## src/rtl/isp_loader_pkg.sv

```systemverilog
// rtl/isp_loader_pkg.sv - shared state encoding and constants for the ISP loader
package isp_loader_pkg;

    localparam int COUNT_WIDTH = 16;
    localparam logic [7:0] CHK_INIT = 8'h00;

    typedef enum logic [2:0] {
        IDLE     = 3'd0,
        COUNT_HI = 3'd1,
        DATA     = 3'd2,
        CHECK    = 3'd3,
        START    = 3'd4,
        DONE     = 3'd5,
        ERROR    = 3'd6
    } state_t;

endpackage

```

## src/rtl/isp_word_assembler.sv

```systemverilog
// rtl/isp_word_assembler.sv - little-endian byte-to-word assembly and write strobe
module isp_word_assembler #(
    parameter int DATA_WIDTH   = 32,
    parameter int ADDRESS_BITS = 10
) (
    input  logic                    clock,
    input  logic                    reset,
    input  logic                    clear,
    input  logic                    take,
    input  logic [7:0]              byte_data,
    input  logic [ADDRESS_BITS-1:0] word_index,
    output logic                    word_complete,
    output logic                    isp_write,
    output logic [DATA_WIDTH-1:0]   isp_data,
    output logic [ADDRESS_BITS-1:0] isp_address
);

    logic [1:0]  byte_count;
    logic [23:0] shift_q;

    // The fourth byte of a word completes it in the same cycle it is taken.
    assign word_complete = take && (byte_count == 2'd3);

    // Collect the three low bytes, then publish the full word with a one-cycle strobe.
    always_ff @(posedge clock) begin
        if (!reset) begin
            byte_count  <= 2'd0;
            shift_q     <= 24'h0;
            isp_write   <= 1'b0;
            isp_data    <= '0;
            isp_address <= '0;
        end else begin
            isp_write <= 1'b0;
            if (clear) begin
                byte_count <= 2'd0;
            end else if (take) begin
                case (byte_count)
                    2'd0: shift_q[7:0]   <= byte_data;
                    2'd1: shift_q[15:8]  <= byte_data;
                    2'd2: shift_q[23:16] <= byte_data;
                    default: begin
                        isp_data    <= {byte_data, shift_q};
                        isp_address <= word_index;
                        isp_write   <= 1'b1;
                    end
                endcase
                byte_count <= byte_count + 2'd1;
            end
        end
    end

endmodule

```

## src/rtl/isp_loader.sv

```systemverilog
// rtl/isp_loader.sv - framed byte-stream program loader driving the ISP port
module isp_loader
    import isp_loader_pkg::*;
#(
    parameter int DATA_WIDTH   = 32,
    parameter int ADDRESS_BITS = 10,
    parameter logic [ADDRESS_BITS-1:0] BOOT_ADDRESS = '0
) (
    input  logic                    clock,
    input  logic                    reset,
    input  logic                    in_valid,
    input  logic [7:0]              in_data,
    output logic                    in_ready,
    output logic [ADDRESS_BITS-1:0] isp_address,
    output logic [DATA_WIDTH-1:0]   isp_data,
    output logic                    isp_write,
    output logic                    core_hold,
    output logic                    start,
    output logic [ADDRESS_BITS-1:0] prog_address,
    output logic                    busy,
    output logic                    done,
    output logic                    error,
    output logic [ADDRESS_BITS:0]   words_loaded
);

    localparam logic [COUNT_WIDTH:0] MAX_WORDS = (COUNT_WIDTH+1)'(2**ADDRESS_BITS);

    state_t                 state_q;
    state_t                 state_d;
    logic [COUNT_WIDTH-1:0] count_q;
    logic [COUNT_WIDTH-1:0] count_n;
    logic [7:0]             chk_q;
    logic                   accept;
    logic                   frame_start;
    logic                   take;
    logic                   word_complete;
    logic                   last_word;

    assign accept      = in_valid && in_ready;
    assign frame_start = accept && (state_q == IDLE || state_q == DONE || state_q == ERROR);
    assign take        = accept && (state_q == DATA);
    assign count_n     = {in_data, count_q[7:0]};
    assign last_word   = word_complete &&
                         ((COUNT_WIDTH'(words_loaded) + COUNT_WIDTH'(1)) == count_q);

    // Status outputs are pure decodes of the state; DONE and ERROR persist until the next frame.
    assign in_ready     = (state_q != START);
    assign core_hold    = !(state_q == START || state_q == DONE);
    assign start        = (state_q == START);
    assign prog_address = BOOT_ADDRESS;
    assign busy         = (state_q == COUNT_HI || state_q == DATA ||
                           state_q == CHECK || state_q == START);
    assign done         = (state_q == DONE);
    assign error        = (state_q == ERROR);

    isp_word_assembler #(
        .DATA_WIDTH   (DATA_WIDTH),
        .ADDRESS_BITS (ADDRESS_BITS)
    ) u_assembler (
        .clock         (clock),
        .reset         (reset),
        .clear         (frame_start),
        .take          (take),
        .byte_data     (in_data),
        .word_index    (words_loaded[ADDRESS_BITS-1:0]),
        .word_complete (word_complete),
        .isp_write     (isp_write),
        .isp_data      (isp_data),
        .isp_address   (isp_address)
    );

    // State register.
    always_ff @(posedge clock) begin
        if (!reset) begin
            state_q <= IDLE;
        end else begin
            state_q <= state_d;
        end
    end

    // Frame sequencing: count bytes, data words, checksum, then start or error.
    always_comb begin
        state_d = state_q;
        case (state_q)
            IDLE, DONE, ERROR: if (accept) state_d = COUNT_HI;
            COUNT_HI: begin
                if (accept) begin
                    if ({1'b0, count_n} > MAX_WORDS) state_d = ERROR;
                    else if (count_n == '0)          state_d = CHECK;
                    else                             state_d = DATA;
                end
            end
            DATA:    if (last_word) state_d = CHECK;
            CHECK:   if (accept) state_d = (in_data == chk_q) ? START : ERROR;
            START:   state_d = DONE;
            default: state_d = IDLE;
        endcase
    end

    // Word count, running checksum and the progress counter.
    always_ff @(posedge clock) begin
        if (!reset) begin
            count_q      <= '0;
            chk_q        <= CHK_INIT;
            words_loaded <= '0;
        end else if (frame_start) begin
            count_q      <= {8'h00, in_data};
            chk_q        <= CHK_INIT ^ in_data;
            words_loaded <= '0;
        end else if (accept && state_q == COUNT_HI) begin
            count_q <= count_n;
            chk_q   <= chk_q ^ in_data;
        end else if (take) begin
            chk_q <= chk_q ^ in_data;
            if (word_complete) words_loaded <= words_loaded + 1'b1;
        end
    end

endmodule

```

## config.mk

```make
export PLATFORM = asap7
export DESIGN_NAME = isp_loader
export DESIGN_NICKNAME = d
export VERILOG_FILES = /design/src/rtl/isp_loader_pkg.sv /design/src/rtl/isp_word_assembler.sv /design/src/rtl/isp_loader.sv
export SDC_FILE = /design/constraint.sdc
export NUM_CORES = 1
export LEC_CHECK = 0
export ABC_AREA = 1
export BUFFER_PORTS_ARGS = -buffer_cell BUFx2_ASAP7_75t_R
export CAP_MARGIN = 20
export CORE_ASPECT_RATIO = 2
export CORE_UTILIZATION = 45
export CORNER = TC
export CTS_CLUSTER_DIAMETER = 10
export CTS_CLUSTER_SIZE = 8
export DETAILED_ROUTE_END_ITERATION = 10
export PLACE_DENSITY = 0.66
export SLEW_MARGIN = 20
export SYNTH_ARGS = -nofsm -noshare
export SYNTH_HDL_FRONTEND = slang
export SYNTH_HIERARCHICAL = 1
export SYNTH_MINIMUM_KEEP_SIZE = 0
export SYNTH_SLANG_ARGS = --single-unit
```

## constraint.sdc

```tcl
# times in ps, capacitances in fF
create_clock -name clock -period 870 [get_ports clock]
set_input_delay 43.5 -clock clock [delete_from_list [all_inputs] [get_ports clock]]
set_output_delay 43.5 -clock clock [all_outputs]
set_load 1 [all_outputs]
```

After elaboration in Yosys (flattened, before gate mapping)
Cells that the tools add are included.

word-level totals
  bits in registers = 107
  bits of input ports = 11
  logic and storage cells = 78

operators by class
  add/sub/neg operators = 3
  magnitude comparators = 1
  equal/unequal tests = 16
  muxes and demuxes = 13
  bitwise operators = 6
  reductions and logical operators = 27

operators with widths
  kind                                                  number
  2-to-1 mux 8 bit                                      4
  == test 12 x 16 -> 1 bit                              1
  > comparator 16 x 11 -> 1 bit, second input constant  1
  logical NOT 16 bit                                    1
  2-to-1 mux 3 bit                                      5
  case mux 3 bit (5 select lines)                       1
  AND reduction 3 bit                                   5
  adder 11 x 1 -> 12 bit, second input constant         1
  adder 11 x 1 -> 11 bit, second input constant         1
  == test 3 bit, second input constant                  3
  OR reduction 3 bit                                    3
  == test 8 bit                                         1
  != test 2 bit, second input constant                  4
  bitwise XOR 8 bit                                     1
  == test 3 x 2 -> 1 bit, second input constant         2
  logical AND 1 bit                                     6
  logical OR 1 bit                                      6
  NOT 1 bit                                             5
  == test 2 bit, second input constant                  2
  AND reduction 4 bit                                   1
  == test 3 x 1 -> 1 bit, second input constant         1
  logical NOT 3 bit                                     1
  != test 3 bit, second input constant                  1
  nonzero test 3 bit                                    1
  other kinds (7)                                       8

Depth between registers and ports, before layout
  word-level depth = 7
  depth in mapped cells = 15
  depth with buffers taken out = 14

By module
The synthesis kept the hierarchy.

modules (own cells, without submodules)
  module              times used  cells an instance  area an instance (um^2)
  isp_word_assembler  1           387                51.759
  isp_loader          1           305                37.864

Worst setup path after synthesis
No wires, ideal clock.

  path kind = register to register
  from = reg state_q[1]
  to = reg state_q[0]
  arrival = 343.2 ps
  data required time = 848.5 ps
  setup slack = 505.3 ps
  stages on the path, launching flop included = 16
  path buffers = 1
  period minus slack after synthesis = 364.7 ps
  path through = DFFHQNx1 > BUFx6f > INVx3 > AND3x1 > AND2x2 > INVx1 > NOR3x1 > AND3x1 > NAND3x1 > NOR3x1 > NAND2x1 > NOR2x1 > NAND2x2 > OAI21x1 > NAND3x1 > AOI21x1

between the ends
  cells in the longest elaborated chain, start to end = 7
  elaborated cells on any way between the ends = 19
  those cells by class = 11 x eq/ne; 1 x mux; 7 x reduce/logical

ends and longest elaborated chain
  element                            line                      text
  from (decl)                        isp_loader.sv:28          state_t state_q;
  from (signal assigned)             isp_loader.sv:77          state_q <= state_d;
  != test 3 bit                      isp_loader.sv:47          assign in_ready = (state_q != START);
  logical AND 1 bit                  isp_loader.sv:39          assign accept = in_valid && in_ready;
  logical AND 1 bit (*)              isp_loader.sv:41          assign take = accept && (state_q == DATA);
  named net take                     isp_loader.sv:35          logic take;
  logical AND 1 bit (*)              isp_word_assembler.sv:22  assign word_complete = take && (byte_count == 2'd3);
  named net word_complete            isp_loader.sv:36          logic word_complete;
  logical AND 1 bit (*)              isp_loader.sv:43          assign last_word = word_complete &&
  != test 2 bit (no line) (*)        --
  AND reduction 4 bit (no line) (*)  --

The timed path passes the listed nets; every way through them passes the cells marked *.
A chain may end at the register's enable or synchronous reset.

Final worst setup path
  from = reg state_q[1]
  to = reg u_assembler.isp_address[8]

between the ends
  cells in the longest elaborated chain, start to end = 6
  elaborated cells on any way between the ends = 12
  those cells by class = 4 x eq/ne; 1 x bitwise; 7 x reduce/logical

ends and longest elaborated chain
  element                                             line                      text
  == test 3 bit or logical NOT 3 bit (tied branches)  isp_loader.sv:40          assign frame_start = accept && (state_q == IDLE || state_q == DONE || state_q == ERROR);
  logical OR 1 bit (2 in series)                      isp_loader.sv:40
  logical AND 1 bit (*)                               isp_loader.sv:40
  named net frame_start                               isp_loader.sv:34          logic frame_start;
  NOT 1 bit (no line) (*)                             --
  AND reduction 3 bit (no line) (*)                   --
  to (signal assigned)                                isp_word_assembler.sv:43  isp_address <= word_index;
  to (decl)                                           isp_word_assembler.sv:15  output logic [ADDRESS_BITS-1:0] isp_address

Marked as above.

==> out/qor.txt <==
status: complete, no violations
Synth warnings: 33
Tot Pwr: 382 uW
Clk pin slew, worst setup/hold paths: 32 ps
vias in the first global route: 5495
Synth area leaders: DFFHQNx1, NOR2x2, OAI21x1, INVx1, AO21x1
effective utilization at floorplan: 45.8%
CTS buffer count: 9
Via-to-Cell Ratio: 6.01
Sink Count: 107
Reg2Reg Setup Slack: 346 ps
RSZ-0062 raised after global routing: no
Yosys cell types: 35
post-synthesis sequential area ratio: 34.8%
Synth area leader: DFFHQNx1
Setup WS pre-CTS: 357 ps
io pins: 81
filler instances: 1047
hold buffer count at CTS: 0
DRC viols: 0
GR Util M2: 13.7%
Synth async-reset ratio: 0%
RD Place Congestion: 0.555
clock latency on the worst-skew pair: 69 ps
area of the multi-input gates: 47.3 um2
peak supply drop: 1.06 mV
Total GRT Usage: 7.92%
GR Overflow Total: 0
# port buffers: 70
Critical Path End Type: flip-flop
final wirelength: 1660 um
Hold/Removal Path Class: input port to flip-flop
initial DRC count: 87
first-pass GRT wire length: 2680 um
Post-DRT Antenna Nets: 0
synth cell count leaders: INVx1, DFFHQNx1, OAI21x1
Netlist Area Pre-Place: 89.6 um2
final setup margin: 346 ps
Final Skew: 4.87 ps
Synth Register Bits: 107
PwrDens: 3980 nW/um2
H-tree levels: 3
Clock Tree Buf Depth: 2
number of setup buffers added after CTS: 0
FF/Latch Area: 31.2 um2
CTS tree: done
M3 global-route usage: 20.0%
Setup crit start kind: flip-flop
Primary FF master, synth: DFFHQNx1
Final Hold Vio Count: 0
FMAX: 1910 MHz
Slew Viols, Final: 0
Post-Syn Instances: 692
CP Class: flip-flop to flip-flop
die height: 22.0 um
Layout Area Growth over Synthesis: 6.98%
worst endpoint data arrival time: 587 ps
Period minus WS final: 524 ps
Final setup viols: 0
FP Rows: 73
vias after detailed routing: 5345
fin util: 49.0%
hpwl dp: 1320 um
post-CTS sizing: 0
GR peak layer: M3
largest net degree at the start of global routing: 51
Die W: 12.0 um
max-cap viol count: 0
CTS root buf: BUFx4
period utilisation layout: 60.2%
share of cells above drive strength 1: 35.9%
Die ar.: 263 um2
syn avg cell area: 0.130 um2
post-synth top area share: 34.8%
count leader, synth: INVx1
setup TNS: 0 ps
Layout Cell Area excl Fill: 95.9 um2
Pleak: 90.4 nW
Worst Tran Pin Value: 194 ps
core area: 196 um2
slew margin rel.: 39.5%
DRT Pass-1 Iters: 4
n_diodes: 0
Critical Path Fanout Max: 50
M4 usage: 1.70%
CP Data Required Time: 933 ps
mean routed wirelength per cell: 1.87 um
Final #Nets: 750
Post-DP Area: 94.1 um2
[final timing paths]
| kind | to | cells past startpoint | startpoint |
|---|---|---|---|
| setup / recovery | u_assembler/isp_address[8]$_SDFFE_PN0P_ | 9 | state_q[1]$_SDFFE_PN0P_ |
| hold reg to reg | u_assembler/shift_q[5]$_SDFFE_PN0P_ | 2 | u_assembler/shift_q[5]$_SDFFE_PN0P_ |
| hold / removal | u_assembler/isp_data[26]$_SDFFE_PN0P_ | 3 | in_data[2] |
| setup reg to reg | u_assembler/isp_address[8]$_SDFFE_PN0P_ | 9 | state_q[1]$_SDFFE_PN0P_ |
[layer usage]
metal  share of wire [%]  routed length [um]
M7                     0                   0
M4                   4.9                  81
M2                    31                 516
M6                     0                   0
M5                   2.9                  48
M3                    61                1010
[logic make-up after synthesis]
logic type	after synthesis	share of synthesized area, %
compound gates	165	20.2
xor+xnor	21	3.76
buf+inv	168	12.3
flops	107	34.8
other cells	1	0.0488
simple gates	230	28.9
[power breakdown]
part / total, mW / switching (mW) / internal [mW] / leakage (nW)
clock: 0.0828 / 0.0480 / 0.0349 / 2.23
combinational: 0.122 / 0.0709 / 0.0510 / 64.6
sequential: 0.177 / 0.0127 / 0.164 / 23.5
total: 0.382 / 0.132 / 0.250 / 90.4
[cells in the final DEF (no fill, tap or decap), types with 6 or more instances in the layout]
cell	netlist	layout
OA211x2	14	14
TIELOx1	1	10
AND2x4	23	23
NAND3x1	7	7
INVx1	112	112
INVx2	8	8
AOI21x1	32	32
XOR2x2	13	13
NAND2x2	6	6
OAI21x1	52	52
AO22x2	7	7
NAND2x1	27	27
XNOR2x2	8	8
AND3x1	18	18
NOR2x2	50	50
OR3x1	27	27
AO21x1	49	49
BUFx2	22	71
BUFx4	0	9
OA21x2	8	8
DFFHQNx1	107	107
AND2x2	35	35
NOR2x1	27	27
[registers in the layout, summed over array words and instances, names as in the netlist, 2 cells and up]
| register | flops |
|---|---|
| u_assembler/isp_data | 32 |
| u_assembler/shift_q | 24 |
| count_q | 16 |
| words_loaded | 11 |
| u_assembler/isp_address | 10 |
| chk_q | 8 |
| state_q | 3 |
| u_assembler/byte_count | 2 |
[per-stage QoR]
| step | cells | hold slack, ps |
|---|---|---|
| floorplan | 701 | 51.9 |
| global route | 890 | 6.82 |
| global placement | 874 | 66.3 |
| CTS | 890 | 8.33 |
| detailed placement | 874 | 66.1 |
| finish | 890 | 11.3 |
[critical path: stages, from the launching register on]
cell and delay (ps):
DFFHQNx1 87, INVx3 28, AND3x1 33, OR3x1 43, AND2x4 35, INVx2 19
NAND3x2 90, BUFx3 90, AND2x2 47, NOR2x2 12
[area by class of cell]
class                   instances  share of cell area, %
multi-input cells             416                   49.3
well taps                     146                   4.44
flip-flops and latches        107                   32.5
clock inverters                 2                  0.182
tie cells                      10                  0.456
repair buffers                 72                   5.50
inverters                     123                   5.82
clock buffers                  14                   1.70
Note: power is estimated with default switching activity, not from simulation.
